$ cat config.mk
export PLATFORM = ihp-sg13g2
export DESIGN_NAME = uart_tx_fifo_flat
export DESIGN_NICKNAME = d
export VERILOG_FILES = /design/src/rtl/uart_tx_fifo_if.sv /design/src/rtl/uart_tx_fifo.sv /design/src/flat_wrapper.sv
export SDC_FILE = /design/constraint.sdc
export NUM_CORES = 1
export LEC_CHECK = 0
export ABC_AREA = 0
export BUFFER_PORTS_ARGS = -buffer_cell sg13g2_buf_2
export CAP_MARGIN = 25
export CORE_MARGIN = 17
export CORE_UTILIZATION = 30
export DETAILED_ROUTE_END_ITERATION = 8
export SYNTH_ARGS = -nofsm -noshare
export SYNTH_HDL_FRONTEND = slang
export SYNTH_SLANG_ARGS = --single-unit
$ cat constraint.sdc
create_clock -name clk_50m -period 2.55 [get_ports clk_50m]
set_input_delay 0 -clock clk_50m [delete_from_list [all_inputs] [get_ports clk_50m]]
set_output_delay 0 -clock clk_50m [all_outputs]
set_load 0.01 [all_outputs]
$ cat src/rtl/uart_tx_fifo_if.sv
//============================================================================
// Module      : uart_tx_fifo_if
// Description : Byte-write / status bundle for the UART transmitter with FIFO.
//               master : producer side (drives din/wr_en/ovf_clr, sees status)
//               slave  : the transmitter itself
//   din      [7:0] byte to transmit
//   wr_en          single-cycle write strobe for din
//   ovf_clr        clears the sticky overflow flag
//   tx             serial line, idle high
//   tx_busy        FIFO non-empty or frame in progress
//   full           FIFO holds FIFO_DEPTH bytes
//   overflow       sticky: a write was dropped
// Revision    : 1.0 - initial release
//============================================================================
`timescale 1ns/1ps
`default_nettype none

interface uart_tx_fifo_if;
    logic [7:0] din;
    logic       wr_en;
    logic       ovf_clr;
    logic       tx;
    logic       tx_busy;
    logic       full;
    logic       overflow;

    modport master (
        output din, wr_en, ovf_clr,
        input  tx, tx_busy, full, overflow
    );

    modport slave (
        input  din, wr_en, ovf_clr,
        output tx, tx_busy, full, overflow
    );
endinterface

`default_nettype wire

$ cat src/rtl/uart_tx_fifo.sv
//============================================================================
// Module      : uart_tx_fifo
// Description : 8-bit UART transmitter fed by a power-of-two byte FIFO.
//               Frame is 8N1 by default; defining UART_TX_PARITY_EN inserts
//               an even-parity bit between the data bits and the stop bit.
//   clk_50m  in   system clock, rising edge
//   rst_n    in   synchronous active-low reset
//   bus      slave modport of uart_tx_fifo_if (din, wr_en, ovf_clr in;
//                 tx, tx_busy, full, overflow out)
// Parameters  : CLKS_PER_BIT (2..65535), FIFO_DEPTH (power of two, 2..256)
// Revision    : 1.0 - initial release
//============================================================================
`timescale 1ns/1ps
`default_nettype none

module uart_tx_fifo #(
    parameter int CLKS_PER_BIT = 434,
    parameter int FIFO_DEPTH   = 16
) (
    input  wire logic      clk_50m,
    input  wire logic      rst_n,
    uart_tx_fifo_if.slave  bus
);

    localparam int                  c_ADDR_W   = $clog2(FIFO_DEPTH);
    localparam logic [c_ADDR_W:0]   c_DEPTH    = (c_ADDR_W + 1)'(FIFO_DEPTH);
    localparam logic [c_ADDR_W:0]   c_CNT_ONE  = 1;
    localparam logic [c_ADDR_W-1:0] c_PTR_ONE  = 1;
    localparam logic [15:0]         c_BIT_MAX  = 16'(CLKS_PER_BIT - 1);

    localparam logic [2:0] c_ST_IDLE   = 3'd0;
    localparam logic [2:0] c_ST_START  = 3'd1;
    localparam logic [2:0] c_ST_DATA   = 3'd2;
`ifdef UART_TX_PARITY_EN
    localparam logic [2:0] c_ST_PARITY = 3'd3;
`endif
    localparam logic [2:0] c_ST_STOP   = 3'd4;

    // FIFO storage and bookkeeping
    logic [7:0]          r_mem [FIFO_DEPTH];
    logic [c_ADDR_W-1:0] r_wr_ptr;
    logic [c_ADDR_W-1:0] r_rd_ptr;
    logic [c_ADDR_W:0]   r_count;
    logic [c_ADDR_W:0]   w_count_next;
    logic                r_full;
    logic                r_overflow;
    logic                w_push;
    logic                w_pop;
    logic                w_empty;

    // Transmitter
    logic [2:0]  r_state;
    logic [2:0]  w_state_next;
    logic [15:0] r_bit_cnt;
    logic [15:0] w_bit_cnt_next;
    logic [2:0]  r_bit_idx;
    logic [2:0]  w_bit_idx_next;
    logic [7:0]  r_data;
    logic        r_tx;
    logic        w_tx_next;
    logic        w_bit_end;

    assign w_empty   = (r_count == '0);
    // A write while full is dropped even if a pop frees a slot on the same edge.
    assign w_push    = bus.wr_en & ~r_full;
    assign w_bit_end = (r_bit_cnt == c_BIT_MAX);

    always_comb begin
        w_count_next = r_count;
        case ({w_push, w_pop})
            2'b10:   w_count_next = r_count + c_CNT_ONE;
            2'b01:   w_count_next = r_count - c_CNT_ONE;
            default: w_count_next = r_count;
        endcase
    end

    always_ff @(posedge clk_50m) begin
        if (!rst_n) begin
            r_wr_ptr   <= '0;
            r_rd_ptr   <= '0;
            r_count    <= '0;
            r_full     <= 1'b0;
            r_overflow <= 1'b0;
        end else begin
            if (w_push) r_wr_ptr <= r_wr_ptr + c_PTR_ONE;
            if (w_pop)  r_rd_ptr <= r_rd_ptr + c_PTR_ONE;
            r_count <= w_count_next;
            r_full  <= (w_count_next == c_DEPTH);
            // A drop wins over a simultaneous clear so no drop goes unreported.
            if (bus.wr_en && r_full)
                r_overflow <= 1'b1;
            else if (bus.ovf_clr)
                r_overflow <= 1'b0;
        end
    end

    // Storage is not reset; occupancy alone defines which entries are valid.
    always_ff @(posedge clk_50m) begin
        if (rst_n && w_push)
            r_mem[r_wr_ptr] <= bus.din;
    end

    always_comb begin
        w_state_next   = r_state;
        w_bit_cnt_next = '0;
        w_bit_idx_next = r_bit_idx;
        w_pop          = 1'b0;

        if (r_state != c_ST_IDLE)
            w_bit_cnt_next = w_bit_end ? 16'd0 : r_bit_cnt + 16'd1;

        case (r_state)
            c_ST_IDLE: begin
                if (!w_empty) begin
                    w_pop        = 1'b1;
                    w_state_next = c_ST_START;
                end
            end
            c_ST_START: begin
                if (w_bit_end) begin
                    w_state_next   = c_ST_DATA;
                    w_bit_idx_next = 3'd0;
                end
            end
            c_ST_DATA: begin
                if (w_bit_end) begin
                    w_bit_idx_next = r_bit_idx + 3'd1;
                    if (r_bit_idx == 3'd7) begin
`ifdef UART_TX_PARITY_EN
                        w_state_next = c_ST_PARITY;
`else
                        w_state_next = c_ST_STOP;
`endif
                    end
                end
            end
`ifdef UART_TX_PARITY_EN
            c_ST_PARITY: begin
                if (w_bit_end)
                    w_state_next = c_ST_STOP;
            end
`endif
            c_ST_STOP: begin
                if (w_bit_end) begin
                    // Back-to-back frames: go straight to START with no idle bit.
                    if (!w_empty) begin
                        w_pop        = 1'b1;
                        w_state_next = c_ST_START;
                    end else begin
                        w_state_next = c_ST_IDLE;
                    end
                end
            end
            default: w_state_next = c_ST_IDLE;
        endcase
    end

    // The line level is registered from the current state, so tx trails the
    // state register by one clock; every bit still lasts CLKS_PER_BIT clocks.
    always_comb begin
        w_tx_next = 1'b1;
        case (r_state)
            c_ST_START:  w_tx_next = 1'b0;
            c_ST_DATA:   w_tx_next = r_data[r_bit_idx];
`ifdef UART_TX_PARITY_EN
            c_ST_PARITY: w_tx_next = ^r_data;
`endif
            default:     w_tx_next = 1'b1;
        endcase
    end

    always_ff @(posedge clk_50m) begin
        if (!rst_n) begin
            r_state   <= c_ST_IDLE;
            r_bit_cnt <= '0;
            r_bit_idx <= '0;
            r_data    <= '0;
            r_tx      <= 1'b1;
        end else begin
            r_state   <= w_state_next;
            r_bit_cnt <= w_bit_cnt_next;
            r_bit_idx <= w_bit_idx_next;
            r_tx      <= w_tx_next;
            if (w_pop)
                r_data <= r_mem[r_rd_ptr];
        end
    end

    assign bus.tx       = r_tx;
    assign bus.tx_busy  = (r_state != c_ST_IDLE) || !w_empty;
    assign bus.full     = r_full;
    assign bus.overflow = r_overflow;

endmodule

`default_nettype wire

$ cat src/flat_wrapper.sv
// flat-port wrapper written by rule: the top's interface ports become plain ports
module uart_tx_fifo_flat 
#(
    parameter int CLKS_PER_BIT = 434,
    parameter int FIFO_DEPTH   = 16
)
  (clk_50m, rst_n, bus_din, bus_wr_en, bus_ovf_clr, bus_tx, bus_tx_busy, bus_full, bus_overflow);
  uart_tx_fifo_if bus_i ();
  input  wire logic clk_50m;
  input  wire logic rst_n;
  input wire logic [$bits(bus_i.din)-1:0] bus_din;
  input wire logic [$bits(bus_i.wr_en)-1:0] bus_wr_en;
  input wire logic [$bits(bus_i.ovf_clr)-1:0] bus_ovf_clr;
  output wire logic [$bits(bus_i.tx)-1:0] bus_tx;
  output wire logic [$bits(bus_i.tx_busy)-1:0] bus_tx_busy;
  output wire logic [$bits(bus_i.full)-1:0] bus_full;
  output wire logic [$bits(bus_i.overflow)-1:0] bus_overflow;
  assign bus_i.din = bus_din;
  assign bus_i.wr_en = bus_wr_en;
  assign bus_i.ovf_clr = bus_ovf_clr;
  assign bus_tx = bus_i.tx;
  assign bus_tx_busy = bus_i.tx_busy;
  assign bus_full = bus_i.full;
  assign bus_overflow = bus_i.overflow;
  uart_tx_fifo #(.CLKS_PER_BIT(CLKS_PER_BIT), .FIFO_DEPTH(FIFO_DEPTH)) u_core (.clk_50m(clk_50m), .rst_n(rst_n), .bus(bus_i));
endmodule
==> impl_metrics.csv, run 1 <==
group,metric,value,unit
status,result_of_the_run,"finished, violations left",
status,violations,"fanout limit",
placement,place.port_buffers,15,
logic_synthesis,postSynthAreaPerCell,23.94,um2
die,placementRows,59,
worst_hold_path,holdPathStages,3,
timing,hold_ws,0.1990,ns
die,dieHeight,259.5,um
clock_network,clock_tree_from_tritoncts,"done",
worst_hold_path,min-delay-start,"bus_din[1]",
cells_and_area,n_antenna_cell,0,
timing,report.final.slew_viol_count,0,
logic_synthesis,synthesis.instances,637,
clock_network,post_cts_resize_count,0,
logic_synthesis,yosys_register_bits,174,
cells_and_area,fill_cells,3039,
logic_synthesis,netlist_area_before_placement,15250,um2
die,floorplan_die_area,67330,um2
die,design.core.area,50210,um2
routing,route.detailed.vias_per_inst,5.716,
worst_setup_path,path_class,"flip-flop to flip-flop",
timing,setup_total_negative_slack,0,ns
cells_and_area,final_net_count,886,
worst_setup_path,cp_slowest_cell,"sg13g2_nor2b_1",
timing,fanout_violations,1,
worst_setup_path,crit_path_cell_trace,"nor2b_1, nand2_1, nor3_1, nor2b_1, mux2_1",
logic_synthesis,synthSimpleGateAreaFrac,9.053,%
die,initial_utilization,30.38,%
global_routing,antenna_found_initial,0,
timing,setup_ws,0.7951,ns
worst_setup_path,reg2reg_depth,5,
routing,route.antenna.remaining_nets,0,
routing,post_drt_wl_per_cell,26.43,um
worst_setup_path,critPathArrivalTime,2.00,ns
logic_synthesis,synth_compound_area_share,1.522,%
worst_setup_path,worstReg2RegStart,"u_core.bus.full",
global_routing,first_global_vias,5572,
worst_setup_path,timing.critical_path.required,2.80,ns
logic_synthesis,synth-seq-area-share,55.89,%
routing,initialDrtViolationCount,188,
clock_network,numClockSinks,174,
timing,hold_fails_final_rpt,0,
placement,preCtsSetupSlack,0.8322,ns
worst_hold_path,min_delay_worst_endpoint,"u_core.r_mem[0][1]",
clock_network,clock_tree.htree_level_count,5,
worst_setup_path,critical_path.n_buffers_inverters,0,
worst_setup_path,rr_endpoint,"u_core.r_mem[8][5]",
routing,dr_wl_metal3,11.26,mm
clock_network,clk_root_buffer_cell,"sg13g2_buf_8",
pwr,power.ir.vdd_worst,7410,uV
logic_synthesis,synth_mux_area_share,27.03,%
worst_setup_path,cp_slowest_stage_delay,0.55,ns
worst_setup_path,critical_path_peak_fanout,8,
placement,hpwlAfterDp,16.96,mm
global_routing,grt.total_usage,4.720,%
worst_setup_path,crit_family,"simple AND/OR/NAND/NOR gates",
die,design.portCount,16,
worst_setup_path,critPathCaptureType,"flip-flop",
timing,headroom_to_the_max_slew_limit,76.04,%
pwr,power-per-cell-area,460.0,nW/um2
global_routing,global_route_wire_length_before_repair,37.28,mm
clock_network,clkLatencyLatePin,0.37,ns
logic_synthesis,synth_ff_type,"sg13g2_dfrbpq_1",
routing,drcViolationCount,0,
timing,min_period,1.755,ns
logic_synthesis,synth_comb_area_leader,"multiplexers",
timing,period_share,68.82,%
timing,clock-skew-final,0.005440,ns
routing,detailroute.via_count,5064,
global_routing,grt_start_max_net_pins,17,
clock_network,clockBufferDepth,3,
cells_and_area,share_of_final_layout_standard_cells_stronger_than_drive_strength_1,8.352,%
placement,place_congestion,0.4573,
timing,setup_viol_count_final,0,
worst_setup_path,cp_common_cell,"sg13g2_nor2b_1",
worst_hold_path,worst_hold_path_type,"input port to flip-flop",
logic_synthesis,synthXorXnorAreaFrac,2.379,%
logic_synthesis,yosysWarningCount,1,
clock_network,cts.clk_slew.worst_paths,0.03,ns
pwr,leakagePower,2110,nW
clock_network,tritoncts.num_buffers,49,
routing,metal4WireLength,331,um
timing,achievable-frequency,569.8,MHz
die,die_x_extent,259.5,um
cells_and_area,area_growth,19.53,%
timing,worst-slew-pin-transition,0.6007,ns
job,number_of_maximum_capacitance_constraint_violations,0,
routing,wl_metal2,11.82,mm
timing,rsz0062_at_grt,"no",
cells_and_area,layout_common_cells,"174 x sg13g2_dfrbpq_1, 174 x sg13g2_tiehi, 139 x sg13g2_mux2_1",
global_routing,grt_overflow_total,0,
routing,drt_first_pass_iters,4,
worst_setup_path,timing.reg2reg.setup_slack,0.80,ns
logic_synthesis,ys_types,34,
routing,finalWirelength,23.42,mm
die,tapCellCount,0,
worst_setup_path,crit_start_category,"flip-flop",
## worst min-delay path: stages
cell and delay (ns):
sg13g2_dlygate4sd3_1 0.34, sg13g2_buf_2 0.08, sg13g2_mux2_1 0.09
## state kept, by name, indices dropped and copies added (netlist names)
signal and flops:
u_core.bus.full 1, u_core.bus.overflow 1, u_core.bus.tx 1, u_core.r_bit_cnt 16, u_core.r_bit_idx 3, u_core.r_count 5, u_core.r_data 8, u_core.r_mem 128
u_core.r_rd_ptr 4, u_core.r_state 3, u_core.r_wr_ptr 4
## timing repair
action,in CTS,in global routing
setup buffers,0,0
endpoints found under the hold margin,55,0
hold buffers,11,0
## logic make-up after synthesis
logic type      count (synthesis)
compound gates                 23
xor+xnor                       25
other cells                     1
simple gates                  157
flops                         174
buf+inv                        76
mux                           181
## stage by stage
stage | area [um2] | power (mW) | utilization, % | cells
2_1_floorplan | 16510 | 5.403 | - | 810
3_3_place_gp | 16470 | 5.648 | 32.81 | 812
3_5_place_dp | 16470 | 5.661 | 32.81 | 812
4_1_cts | 18230 | 8.443 | 36.31 | 886
5_1_grt | 18230 | 8.698 | 36.31 | 886
6_report | 18230 | 8.386 | 36.31 | 886
## how the worst max path moves through the flow
stage	startpoint	depth (start not counted)	end
after detailed placement	u_core.r_bit_cnt[1]	8	u_core.r_rd_ptr[2]
final	u_core.bus.full	5	u_core.r_mem[8][5]
after floorplan	u_core.r_bit_cnt[0]	8	u_core.r_bit_cnt[15]
after global routing	u_core.r_bit_cnt[1]	8	u_core.r_rd_ptr[2]
after CTS	u_core.bus.full	5	u_core.r_mem[8][6]
after global placement	u_core.bus.full	5	u_core.r_mem[8][5]
## Yosys cell counts, types with 2 or more instances
| library cell | count | share of area (%) |
|---|---|---|
| sg13g2_buf_1 | 47 | 2.2 |
| sg13g2_mux2_1 | 139 | 17 |
| sg13g2_nor2b_1 | 5 | 0.30 |
| sg13g2_nor3_1 | 6 | 0.36 |
| sg13g2_a22oi_1 | 4 | 0.28 |
| sg13g2_nand3b_1 | 2 | 0.17 |
| sg13g2_nor4_1 | 3 | 0.21 |
| sg13g2_nand3_1 | 18 | 1.1 |
| sg13g2_nand2_1 | 29 | 1.4 |
| sg13g2_nand2b_1 | 9 | 0.54 |
| sg13g2_and2_1 | 10 | 0.59 |
| sg13g2_nand4_1 | 9 | 0.64 |
| sg13g2_xnor2_1 | 8 | 0.76 |
| sg13g2_nor2_1 | 51 | 2.4 |
| sg13g2_mux4_1 | 42 | 10 |
| sg13g2_o21ai_1 | 5 | 0.30 |
| sg13g2_nand2_2 | 2 | 0.14 |
| sg13g2_or2_1 | 4 | 0.24 |
| sg13g2_buf_2 | 14 | 0.83 |
| sg13g2_xor2_1 | 17 | 1.6 |
| sg13g2_nor4_2 | 3 | 0.43 |
| sg13g2_a21oi_1 | 11 | 0.65 |
| sg13g2_or4_1 | 2 | 0.19 |
| sg13g2_inv_1 | 10 | 0.36 |
| sg13g2_buf_4 | 2 | 0.19 |
| sg13g2_a221oi_1 | 2 | 0.19 |
| sg13g2_dfrbpq_1 | 174 | 56 |
| sg13g2_buf_8 | 3 | 0.46 |
## layer usage
metal / track usage, % / part of all wire (%) / vias to the layer above
Metal1: - / - / 2751
Metal3: 8.235 / 48 / 36
Metal4: 0 / 1.4 / 0
Metal5: 0 / 0 / -
Metal2: 10.90 / 50 / 2277
## final cells by class
type	instances	area (um2)	area share [%]
multi-input combinational	386	6098	33.45
inverter	10	54.43	0.2986
sequential	174	8524	46.76
tie	174	1263	6.927
timing repair buffer	79	711.2	3.901
clock buffer	49	1504	8.250
clock inverter	14	76.20	0.4180
## power by group
group | total, mW | internal [mW] | switching, mW
clock | 2.76 | 1.88 | 0.878
combinational | 1.38 | 0.790 | 0.585
sequential | 4.25 | 4.11 | 0.139
Note: power is estimated with default switching activity, not from simulation.
==> run 2, diff against run 1 <==
==> constraint.sdc (replaced) <==
create_clock -name clk_50m -period 1.5 [get_ports clk_50m]
set_input_delay 0 -clock clk_50m [delete_from_list [all_inputs] [get_ports clk_50m]]
set_output_delay 0 -clock clk_50m [all_outputs]
set_load 0.01 [all_outputs]
==> run 2 against run 1 <==
- the run still ends with fanout limit unresolved
- register-to-register slack worse by 0.68 ns
- worst setup slack worse by 0.68 ns
- combinational power is 72% higher
- total power is 70% higher
- non-clock buffer count is 23 higher
- first-iteration DRC count is 16% lower
- sequential power is 70% higher
- routed wire length is 3.9% lower
- clock skew is 0.0048 ns higher
- via count is 1.5% lower
- flip-flop and latch count stayed put
- die area stayed put
- critical path type unchanged
- critical endpoint is now u_core.r_count[3]
- highest routed layer unchanged
==> impl_metrics.csv, run 2 (synthesis results as in run 1) <==
group,metric,value,unit
worst_setup_path,timing.critical_path.required,1.75,ns
die,tapCellCount,0,
routing,drt_first_pass_iters,4,
clock_network,cts.clk_slew.worst_paths,0.03,ns
worst_setup_path,critPathArrivalTime,1.63,ns
die,placementRows,59,
cells_and_area,largest_register,"u_core.r_mem",
die,design.portCount,16,
placement,place.port_buffers,15,
worst_hold_path,worst_hold_path_type,"input port to flip-flop",
worst_setup_path,critPathCaptureType,"flip-flop",
die,design.core.area,50210,um2
timing,period_share,91.99,%
timing,worst-slew-pin-transition,0.2558,ns
clock_network,clock_tree_from_tritoncts,"done",
cells_and_area,post-route-util,36.85,%
job,number_of_maximum_capacitance_constraint_violations,0,
clock_network,numClockSinks,174,
timing,report.final.slew_viol_count,0,
worst_setup_path,worstReg2RegStart,"u_core.r_bit_cnt[1]",
clock_network,clk_root_buffer_cell,"sg13g2_buf_8",
die,die_x_extent,259.5,um
die,dieHeight,259.5,um
worst_hold_path,min_delay_worst_endpoint,"u_core.r_mem[0][0]",
placement,place_congestion,0.4572,
timing,fanout_violations,1,
timing,hold_fails_final_rpt,0,
timing,headroom_to_the_max_slew_limit,89.80,%
die,initial_utilization,30.38,%
cells_and_area,largest_register_ffs,128,
routing,drcViolationCount,0,
routing,finalWirelength,22.51,mm
worst_setup_path,crit_path_cell_trace,"nor4_2, nand4_1, o21ai_1, buf_2, buf_1, nand2_2, mux2_1, mux2_1",
global_routing,antenna_found_initial,0,
cells_and_area,n_antenna_cell,0,
global_routing,grt_start_max_net_pins,17,
worst_setup_path,critical_path_peak_fanout,5,
global_routing,first_global_vias,5592,
worst_setup_path,rr_endpoint,"u_core.r_count[3]",
timing,achievable-frequency,724.7,MHz
worst_hold_path,min-delay-start,"bus_din[0]",
worst_setup_path,timing.reg2reg.setup_slack,0.12,ns
worst_setup_path,cp_common_cell,"sg13g2_mux2_1",
worst_hold_path,holdPathStages,3,
status,violations,"fanout limit",
worst_setup_path,cp_slowest_cell,"sg13g2_dfrbpq_1",
pwr,power-per-cell-area,772.2,nW/um2
clock_network,clock_tree.htree_level_count,5,
routing,route.antenna.remaining_nets,0,
clock_network,clkLatencyLatePin,0.38,ns
placement,preCtsSetupSlack,0.1043,ns
status,result_of_the_run,"finished, violations left",
cells_and_area,final_net_count,909,
timing,setup_ws,0.1201,ns
timing,min_period,1.380,ns
pwr,power.ir.vdd_worst,8205,uV
cells_and_area,share_of_final_layout_standard_cells_stronger_than_drive_strength_1,10.56,%
worst_setup_path,path_class,"flip-flop to flip-flop",
clock_network,tritoncts.num_buffers,49,
routing,post_drt_wl_per_cell,24.77,um
timing,clock-skew-final,0.01023,ns
worst_setup_path,crit_start_category,"flip-flop",
routing,route.detailed.vias_per_inst,5.485,
cells_and_area,layout_common_cells,"174 x sg13g2_dfrbpq_1, 174 x sg13g2_tiehi, 139 x sg13g2_mux2_1",
cells_and_area,largestRegisters,"u_core.r_mem x128, u_core.r_bit_cnt x16, u_core.r_data x8",
routing,detailroute.via_count,4986,
routing,initialDrtViolationCount,157,
placement,hpwlAfterDp,16.99,mm
global_routing,global_route_wire_length_before_repair,36.15,mm
timing,setup_viol_count_final,0,
clock_network,clockBufferDepth,3,
die,floorplan_die_area,67330,um2
worst_setup_path,cp_slowest_stage_delay,0.22,ns
cells_and_area,area_growth,21.29,%
timing,rsz0062_at_grt,"yes",
global_routing,grt_overflow_total,0,
pwr,leakagePower,2095,nW
worst_setup_path,reg2reg_depth,8,
global_routing,grt.total_usage,4.529,%
-- run 2: worst max path at each step --
stage	start	to	slack (ns)
detailed placement	u_core.r_bit_cnt[1]	u_core.r_rd_ptr[2]	0.10
CTS	u_core.r_bit_cnt[1]	u_core.r_rd_ptr[2]	0.06
floorplan	u_core.r_bit_cnt[0]	u_core.r_bit_cnt[15]	0.19
finish	u_core.r_bit_cnt[1]	u_core.r_count[3]	0.12
global placement	u_core.r_bit_cnt[1]	u_core.r_rd_ptr[0]	0.12
global route	u_core.bus.full	u_core.r_mem[10][4]	-0.004
-- run 2: repair_timing --
action,in CTS,in global routing
hold buffers,11,0
resized for setup,0,2
setup buffers,0,1
endpoints found under the hold margin,69,0
endpoints found under the setup margin,0,13
-- run 2: metrics by stage --
| stage | cell area, um2 | instances | TNS (ns) | hold WS, ns | power, mW |
|---|---|---|---|---|---|
| finish | 18500 | 909 | 0 | 0.1876 | 14.28 |
| global route | 18500 | 909 | -0.005943 | 0.1570 | 14.80 |
| CTS | 18490 | 908 | 0 | 0.1661 | 14.40 |
| detailed placement | 16730 | 834 | 0 | 0.2016 | 9.658 |
| global placement | 16730 | 834 | 0 | 0.1983 | 9.642 |
| floorplan | 16510 | 810 | 0 | 0.1284 | 9.186 |
-- run 2: power by group --
part | switching [mW] | internal (mW)
clock | 1.50 | 3.19
combinational | 0.982 | 1.39
sequential | 0.231 | 6.99
-- run 2: area by class of cell --
class	instances	area [um2]
repair buffers	102	979.8
inverters	10	54.43
tie cells	174	1263
clock buffers	49	1504
multi-input cells	386	6098
fillers	3029	31710
flip-flops and latches	174	8524
clock inverters	14	76.20
-- run 2: routing by layer --
metal,routed length [um],part of all wire [%],track usage [%],vias up
Metal3,10480,47,7.856,27
Metal1,-,-,-,2791
Metal2,11930,53,10.52,2168
Metal5,0,0,0,-
Metal4,100,0.44,0,0
-- run 2: worst max-delay path, delay by kind of cell (launching register included) --
kind / cells / cell delay [ns]
DFF: 1 / 0.22
buffers and inverters: 2 / 0.23
AOI/OAI and AO/OA: 1 / 0.12
and+or+nand+nor: 3 / 0.39
muxes: 2 / 0.30
